<file path="src/rtl/id_ex_pipe_reg.sv">
// ID/EX pipeline register: captures the decoded instruction and its operands
// for the EX stage. It forwards write-back data into the operands because the
// register file commits on the same edge. It also provides stall/flush control
// and saturating debug counters for stall and flush events.
module id_ex_pipe_reg #(
    parameter int DATA_W = 32,
    parameter int REG_AW = 5,
    parameter int CTRL_W = 9,
    parameter int CNT_W  = 16
) (
    input  logic              clk,
    input  logic              rst,
    input  logic              stall,
    input  logic              flush,
    input  logic              id_valid,
    input  logic [DATA_W-1:0] id_pc4,
    input  logic [DATA_W-1:0] id_rdata1,
    input  logic [DATA_W-1:0] id_rdata2,
    input  logic [REG_AW-1:0] id_rs,
    input  logic [REG_AW-1:0] id_rt,
    input  logic [REG_AW-1:0] id_rd,
    input  logic [DATA_W-1:0] id_imm,
    input  logic [CTRL_W-1:0] id_ctrl,
    input  logic              wb_regwrite,
    input  logic [REG_AW-1:0] wb_wreg,
    input  logic [DATA_W-1:0] wb_wdata,
    output logic              ex_valid,
    output logic [DATA_W-1:0] ex_pc4,
    output logic [DATA_W-1:0] ex_op1,
    output logic [DATA_W-1:0] ex_op2,
    output logic [DATA_W-1:0] ex_imm,
    output logic [REG_AW-1:0] ex_rs,
    output logic [REG_AW-1:0] ex_rt,
    output logic [REG_AW-1:0] ex_rd,
    output logic [CTRL_W-1:0] ex_ctrl,
    output logic [CNT_W-1:0]  stall_cnt,
    output logic [CNT_W-1:0]  flush_cnt
);

    logic              r_valid;
    logic [DATA_W-1:0] r_pc4;
    logic [DATA_W-1:0] r_op1;
    logic [DATA_W-1:0] r_op2;
    logic [DATA_W-1:0] r_imm;
    logic [REG_AW-1:0] r_rs;
    logic [REG_AW-1:0] r_rt;
    logic [REG_AW-1:0] r_rd;
    logic [CTRL_W-1:0] r_ctrl;
    logic [CNT_W-1:0]  r_stall_cnt;
    logic [CNT_W-1:0]  r_flush_cnt;

    logic              w_byp1;
    logic              w_byp2;
    logic [DATA_W-1:0] w_op1;
    logic [DATA_W-1:0] w_op2;

    // Forward the write-back value when it targets a live, non-zero source register
    always_comb begin
        w_byp1 = wb_regwrite && (wb_wreg == id_rs) && (id_rs != '0);
        w_byp2 = wb_regwrite && (wb_wreg == id_rt) && (id_rt != '0);
        w_op1  = w_byp1 ? wb_wdata : id_rdata1;
        w_op2  = w_byp2 ? wb_wdata : id_rdata2;
    end

    // Pipeline payload: flush clears to a bubble, stall holds, otherwise load
    always_ff @(posedge clk or posedge rst) begin
        if (rst) begin
            r_valid <= 1'b0;
            r_pc4   <= '0;
            r_op1   <= '0;
            r_op2   <= '0;
            r_imm   <= '0;
            r_rs    <= '0;
            r_rt    <= '0;
            r_rd    <= '0;
            r_ctrl  <= '0;
        end else if (flush) begin
            r_valid <= 1'b0;
            r_pc4   <= '0;
            r_op1   <= '0;
            r_op2   <= '0;
            r_imm   <= '0;
            r_rs    <= '0;
            r_rt    <= '0;
            r_rd    <= '0;
            r_ctrl  <= '0;
        end else if (!stall) begin
            r_valid <= id_valid;
            r_pc4   <= id_pc4;
            r_op1   <= w_op1;
            r_op2   <= w_op2;
            r_imm   <= id_imm;
            r_rs    <= id_rs;
            r_rt    <= id_rt;
            r_rd    <= id_rd;
            r_ctrl  <= id_ctrl;
        end
    end

    // Saturating stall counter; a stall that coincides with a flush does not count
    always_ff @(posedge clk or posedge rst) begin
        if (rst) begin
            r_stall_cnt <= '0;
        end else if (stall && !flush && (r_stall_cnt != {CNT_W{1'b1}})) begin
            r_stall_cnt <= r_stall_cnt + 1'b1;
        end
    end

    // Saturating flush counter
    always_ff @(posedge clk or posedge rst) begin
        if (rst) begin
            r_flush_cnt <= '0;
        end else if (flush && (r_flush_cnt != {CNT_W{1'b1}})) begin
            r_flush_cnt <= r_flush_cnt + 1'b1;
        end
    end

    assign ex_valid  = r_valid;
    assign ex_pc4    = r_pc4;
    assign ex_op1    = r_op1;
    assign ex_op2    = r_op2;
    assign ex_imm    = r_imm;
    assign ex_rs     = r_rs;
    assign ex_rt     = r_rt;
    assign ex_rd     = r_rd;
    assign ex_ctrl   = r_ctrl;
    assign stall_cnt = r_stall_cnt;
    assign flush_cnt = r_flush_cnt;

endmodule

</file>
<file path="config.mk">
export PLATFORM = asap7
export DESIGN_NAME = id_ex_pipe_reg
export DESIGN_NICKNAME = d
export VERILOG_FILES = /design/src/rtl/id_ex_pipe_reg.sv
export SDC_FILE = /design/constraint.sdc
export NUM_CORES = 1
export LEC_CHECK = 0
export ABC_AREA = 1
export CAP_MARGIN = 25
export CORE_MARGIN = 1.2
export CORE_UTILIZATION = 55
export CORNER = BC
export DETAILED_ROUTE_END_ITERATION = 8
export DONT_BUFFER_PORTS = 1
export PLACE_DENSITY = 0.81
export RECOVER_POWER = 50
export SETUP_SLACK_MARGIN = 20.0
export SYNTH_ARGS = -nofsm -noshare
export SYNTH_HDL_FRONTEND = slang
export SYNTH_SLANG_ARGS = --single-unit
</file>
<file path="constraint.sdc">
# times in ps, capacitances in fF
create_clock -name clk -period 395 [get_ports clk]
set_clock_uncertainty 15 [all_clocks]
set_input_delay 59.25 -clock clk [delete_from_list [all_inputs] [get_ports clk]]
set_output_delay 59.25 -clock clk [all_outputs]
set_load 2 [all_outputs]
</file>
### After elaboration in Yosys (flattened, before gate mapping)

Cells that the tools add are included.

| storage, ports and cells | value |
|---|---|
| bits in registers | 185 |
| output and inout bits | 185 |
| input bits | 195 |

| cells by class | value |
|---|---|
| add/sub/neg operators | 2 |
| reduce and logical (&&, ||, !) cells | 10 |
| muxes and demuxes | 20 |
| equality and inequality tests | 5 |

Operators by type and width:

| operator | count |
|---|---|
| 32-bit two-way mux | 10 |
| 16-bit by 1-bit adder with 16-bit output, second input constant | 2 |
| 16-bit inequality test, second input constant | 2 |
| 5-bit two-way mux | 6 |
| 9-bit two-way mux | 2 |
| 5-bit equality test | 2 |
| 5-bit nonzero test | 2 |
| 1-bit logical AND | 7 |
| 1-bit two-way mux | 2 |
| 2-bit by 1-bit inequality test with 1-bit output, second input constant | 1 |
| 1-bit zero test | 1 |

### Logic depth before layout (Yosys ltp)

Gate-level depths: netlist (run 1).

| logic depth | value |
|---|---|
| depth in word-level cells | 6 |
| depth in mapped cells | 9 |
| gate-level depth less buffers | 9 |

### Worst setup path after synthesis (run 1)

No wires, ideal clock.

| path | value |
|---|---|
| kind | reg-to-reg |
| from | reg r_flush_cnt[0] (netlist: flush_cnt[0]) |
| to | reg r_flush_cnt[12] (netlist: flush_cnt[12]) |
| path slack | 173.5 ps |
| data arrival time | 191.5 ps |
| setup time | 15.0 ps |
| path buffers | 0 |
| stages on the path, launching flop included | 9 |
| path through | DFFASRHQNx1 NOR2x2 NAND2x2 NOR2x2 NAND3x2 NOR2x2 AOI21x1 AOI21x1 NOR2x2 |

| between the ends | value |
|---|---|
| word-level cells in the longest chain between the ends | 2 |

RTL lines:

| element | RTL line | text |
|---|---|---|
| start: declaration | 50 | `logic [CNT_W-1:0] r_flush_cnt;` |
| start signal: assignment | 114 | `r_flush_cnt <= r_flush_cnt + 1'b1;` |
| parallel branches: the longest is 2 deep, another holds 16-bit by 1-bit adder with 16-bit output | n/a |  |

Several ways; the timed one is not identified.
A chain may end at the register's enable or synchronous reset.

### Final worst setup path (run 1)

| path | value |
|---|---|
| from | in flush |
| to | reg r_op1[5] (netlist: ex_op1[5]) |

| between the ends | value |
|---|---|
| word-level cells in the longest chain between the ends | 1 |

RTL lines:

| element | RTL line | text |
|---|---|---|
| start: declaration | 14 | `input logic flush,` |
| 2-bit by 1-bit inequality test with 1-bit output (no source line) or 32-bit two-way mux (tied branches) | n/a |  |
| end signal: assignment | 90 | `r_op1 <= w_op1;` |
| end: declaration | 42 | `logic [DATA_W-1:0] r_op1;` |

Several ways; a longest one is shown, not always the timed one.

==> results of run 1 <==
-- placed cells by master (no fill, tap or decap), types with 3 or more instances in the layout --
cell type,n
INVx1,229
INVx3,3
BUFx2,382
XNOR2x2,6
NAND2x1,85
OAI21x1,140
BUFx10,16
AND3x1,10
AOI21x1,18
BUFx3,5
NAND3x1,3
NOR2x2,9
CKINVDCx8,3
INVx2,9
AO22x1,89
OA21x2,4
CKINVDCx6p67,5
NAND2x2,4
DFFASRHQNx1,185
NOR2x1,27
AND2x2,75
NOR3x1,3
AND4x1,3
INVx5,3
XOR2x2,9
TIEHIx1,185
-- cell families after synthesis --
logic type | after synthesis
other | 1
buffers and inverters | 286
AO/OA/AOI/OAI | 258
flip-flops | 185
XOR/XNOR | 16
AND/OR/NAND/NOR | 224
-- power breakdown --
| group | internal [uW] | switching (uW) | total (uW) |
|---|---|---|---|
| Sequential | 558 | 42.9 | 601 |
| Clock | 280 | 330 | 610 |
| Combinational | 167 | 247 | 414 |
| Total | 1000 | 620 | 1620 |
-- final cells by class --
cell class	instances	area, sq um
multi-input combinational	498	55.7
fill	1006	64.9
tap	116	3.38
clock buffer	17	3.37
timing repair buffer	389	28.6
tie	185	8.09
clock inverter	15	3.70
sequential	185	70.1
inverter	240	10.7
-- through the flow --
| stage | total power [uW] | setup slack (ps) | utilization | instances |
|---|---|---|---|---|
| after global placement | 933 | 139 | 0.601 | 1237 |
| after global routing | 1670 | 76.1 | 0.739 | 1645 |
| after floorplan | 903 | 151 | - | 1154 |
| after CTS | 1600 | 147 | 0.705 | 1524 |
| after detailed placement | 937 | 137 | 0.601 | 1237 |
| final | 1620 | 83.9 | 0.739 | 1645 |
-- path summary, 6_finish.rpt --
check	start	end	slack [ps]
worst min register to register	flush_cnt[15]	flush_cnt[15]	24
worst max register to register	flush_cnt[0]	flush_cnt[0]	134
worst max-delay path	flush	ex_op1[5]	84
max in group asynchronous	rst	ex_op1[8]	240
worst min-delay path	wb_wdata[2]	ex_op1[2]	1
min in group asynchronous	rst	ex_imm[4]	7
-- layer usage --
layer	GRT usage	wire length [microns]	up-vias
M1	-	-	3919
M4	0.0679	631	237
M7	0	0	-
M3	0.243	1810	1163
M6	0	0	0
M2	0.256	1050	5832
M5	0.0559	285	0
-- timing repair --
action | CTS | global route
endpoints found under the setup margin | 0 | 0
endpoints found under the hold margin | 162 | 65
hold buffers | 255 | 121
-- worst max-delay path, stage by stage --
cell and delay [ps]:
INVx1 12, AND2x2 65, BUFx2 89, NAND2x1 40
OAI21x1 13, BUFx2 16
-- sequential cells by signal, indices dropped and copies added (netlist names) --
register / flops
ex_rd: 5
ex_valid: 1
ex_rt: 5
stall_cnt: 16
ex_rs: 5
ex_op2: 32
ex_op1: 32
flush_cnt: 16
ex_imm: 32
ex_ctrl: 9
ex_pc4: 32
==> impl_metrics.toml, run 1 <==
[setup_path]
critical_path_peak_fanout = 81
timing.critical_path.arrival_ps = 352
reg2reg_depth = 6
critical_path.endpoint_type = "flip-flop"
criticalPathCategory = "input port to flip-flop"
setup.worst_path.start_class = "input port"
critPathRequiredTime_ps = 436

[synth]
synthDominantAreaCellType = "DFFASRHQNx1"
post_synthesis_share_of_cell_area_spent_on_xor_and_xnor_gates = 0.0184
yosys.area_share.simple = 0.153
yosys.area_share.adder = 0
asyncSetResetFlopFracSynth = 1.00
synth_most_common_cell = "INVx1"
syn_avg_cell_area_sq_um = 0.144
yosysWarnings = 1
synth_top_cells_by_count = "INVx1, DFFASRHQNx1, OAI21x1, AO22x1, NAND2x1"
ys_top_cells_by_area = "DFFASRHQNx1, OAI21x1, AO22x1"
syn_area_sq_um = 140
post_synth_num_cell_types = 32
fraction_of_the_mapped_netlist_area_in_compound_gates = 0.226
synth_top_area_frac = 0.501
syn-instance-count = 970
synth_comb_area_leader = "compound AO/OA/AOI/OAI gates"
synth_sequential_area_ratio = 0.501
ys_ff_latch = 185
dominantRegCellSynth = "DFFASRHQNx1"

[cts]
worstSkewPairLatency_ps = 65
clock_path_buffers = 2
tritoncts.num_buffers = 17
post-cts-setup-buffers = 0
htree_num_levels = 4
clock_sinks = 185
ctsRootBufferMaster = "BUFx4"
cts_repair_resize_count = 0
tritoncts = "done"
cts.clk_slew.worst_paths_ps = 21

[floorplan]
start_util = 0.563
fp.dieW_microns = 18.3
core_area_sq_um = 249
io_pins = 380
die-area_sq_um = 337
floorplan.rows = 58
die_height_microns = 18.3

[route]
drt_drc_violations_left = 0
dr.pass1.iters = 4
first_iter_violations = 291
vias = 11200
final_antenna_net_count = 0
average_wire_per_standard_cell_microns = 2.29
wl_microns = 3770
drt-vias-per-instance = 6.78

[layout]
ant_diodes = 0
layout-area-overhead-vs-synth_pct = 31.3
fraction_of_layout_cells_with_a_size_suffix_above_1 = 0.356
finish.net_count = 1711
postLayoutCellArea_sq_um = 184

[sta]
worst_hold_slack_ps = 1.29
max_clock_freq_ghz = 3.21
final-max-slew-violation-count = 0
actual_slew_at_the_worst_max_slew_pin_ps = 231
finalSetupViolCount = 0
finalHoldViolations = 0
slew_headroom = 0.279
timing.setup.tns_ps = 0
fin_crit_ps = 311
timing.final.crit_share = 0.787
grt_setup_unrepaired = "false"

[placed_design]
hpwl_detailed_microns = 2440
port_buffers = 0
placed_cell_area_sq_um = 150
finalWeightedCongestion = 0.570

[hold_path]
hold_path_depth = 4
hp-class = "input port to flip-flop"

[run]
cap_violations = 0

[grt]
globalRouteOverflowTotal = 0
first_global_vias = 9855
grt_max_degree = 96
grt_first_pass_wirelength_microns = 5440
total_track_usage = 0.125

[power_and_ir_drop]
p_per_area_mw_per_mm2 = 8840
leakagePower_uw = 0.0853
peakVddDrop_v = 0.00468

[status]
run_status = "finished, final reports clean"
No activity file was read; power rests on OpenSTA's default activity.
==> run 2, diff against run 1 <==
clock period = 270 ps   (was 395 ps; I/O delays follow)
==> run 2 against run 1 <==
Flip-flop and latch count unchanged. Clock power is 54% higher. Total power grew 55%. Non-clock buffer count increased by 193. Register-to-register slack got worse by 110 ps. Utilization up 5.9 points. The run now ends with hold timing unresolved. Critical path type unchanged. Final area increased by 8.0%. Wire length rose by 21%. Largest cell class unchanged. Critical path depth is 3 higher.
==> impl_metrics.toml, run 2 (same netlist as run 1, synthesis figures left out) <==
[status]
run_status = "finished with violations"
failed_checks = "hold timing"

[cts]
htree_num_levels = 4
clock_sinks = 185
tritoncts.num_buffers = 17
clock_path_buffers = 2
tritoncts = "done"
cts.clk_slew.worst_paths_ps = 15
ctsRootBufferMaster = "BUFx4"
worstSkewPairLatency_ps = 65

[layout]
most_frequent_standard_cell_in_the_layout_excluding_fill_and_tap_cells = "BUFx2"
fraction_of_layout_cells_with_a_size_suffix_above_1 = 0.428
finish.net_count = 1904
layout.cells.most_common_list = "BUFx2, INVx1, DFFASRHQNx1, TIEHIx1, OAI21x1"
multi_input_comb_area_sq_um = 55.7
regArea_sq_um = 70.1
layout-area-overhead-vs-synth_pct = 41.8
fillCellCount = 823
ant_diodes = 0
core_util_final = 0.798

[setup_path]
critical_path.endpoint_type = "flip-flop"
rr_startpoint = "flush_cnt[1]"
setup.worst_path.start_class = "input port"
criticalPathCategory = "input port to flip-flop"
critPathRequiredTime_ps = 312
critical_path_peak_fanout = 66
crit_start = "flush"
timing.critical_path.arrival_ps = 293

[sta]
timing.final.crit_share = 0.930
grt_setup_unrepaired = "false"
worst_hold_slack_ps = -15.4
finalSetupViolCount = 0
actual_slew_at_the_worst_max_slew_pin_ps = 203
final-max-slew-violation-count = 0
fin_crit_ps = 251
finalHoldViolations = 60
max_clock_freq_ghz = 3.98
timing.setup.tns_ps = 0
slew_headroom = 0.366

[floorplan]
floorplan.rows = 58
start_util = 0.563
fp.dieW_microns = 18.3
die-area_sq_um = 337
die_height_microns = 18.3
io_pins = 380
core_area_sq_um = 249

[hold_path]
timing.hold.worst.start = "wb_wdata[27]"
hp-class = "input port to flip-flop"

[route]
final_antenna_net_count = 0
dr.pass1.iters = 4
wl_microns = 4560
first_iter_violations = 336
drt_drc_violations_left = 0
drt-vias-per-instance = 6.85
vias = 12600
average_wire_per_standard_cell_microns = 2.48

[run]
cap_violations = 0

[grt]
globalRouteOverflowTotal = 0
grt_first_pass_wirelength_microns = 5510
first_global_vias = 9899
total_track_usage = 0.127
grt_max_degree = 87

[power_and_ir_drop]
p_per_area_mw_per_mm2 = 12700
leakagePower_uw = 0.0947
peakVddDrop_v = 0.00570

[placed_design]
port_buffers = 0
hpwl_detailed_microns = 2460
finalWeightedCongestion = 0.566
run 2: cell types whose count changed in the layout (fill, tap and decap cells not counted), moves of 2 or more:
| cell | delta |
|---|---|
| BUFx12 | +2 |
| BUFx2 | +187 |
| BUFx6f | +5 |
| INVx3 | -2 |
run 2: final timing paths:
path                                  to  slack (ps)  depth (start not counted)
hold reg to reg            flush_cnt[15]          24                          1
setup reg to reg           flush_cnt[13]          26                          8
hold / removal                ex_op1[27]         -15                          4
min in group asynchronous       ex_rs[1]          30                          5
setup / recovery              ex_op1[24]          19                          9
max in group asynchronous     ex_imm[26]         130                          5
run 2: per-layer routing:
| layer | GRT usage | wire length (microns) |
|---|---|---|
| M6 | 0 | 0 |
| M5 | 0.0528 | 296 |
| M3 | 0.250 | 2280 |
| M2 | 0.251 | 1150 |
| M4 | 0.0779 | 828 |
| M7 | 0 | 2 |
run 2: layout make-up:
type	instances	area share
inverters	240	0.0537
flip-flops and latches	185	0.353
well taps	116	0.0171
clock buffers	20	0.0202
tie cells	185	0.0408
multi-input cells	498	0.281
clock inverters	12	0.0169
repair buffers	582	0.217
run 2: through the flow:
step           cells  cell area (sq um)  power (uW)  worst slack [ps]
6_report        1838                198        2510              18.9
5_1_grt         1838                198        2570              17.4
4_1_cts         1529                176        2370              30.1
3_5_place_dp    1241                150        1370              35.4
3_3_place_gp    1241                150        1360              38.4
2_1_floorplan   1154                148        1320              44.8
run 2: where the power goes:
group | internal (uW) | leakage, uW | switching [uW]
logic | 298 | 0.0697 | 394
registers | 817 | 0.0198 | 63.8
clock network | 464 | 0.00516 | 474
total | 1580 | 0.0947 | 931
run 2: critical path: stages:
cell and delay, ps:
BUFx2 11, BUFx2 17, INVx1 18, AND2x2 37
BUFx2 56, NAND2x1 34, OAI21x1 12, BUFx2 15
BUFx2 13
run 2: what timing repair did:
action / CTS / global route
setup buffers: 0 / 2
hold endpoints to repair: 240 / 238
setup endpoints to repair: 0 / 2
gates resized for setup: 0 / 0
hold buffers: 256 / 307
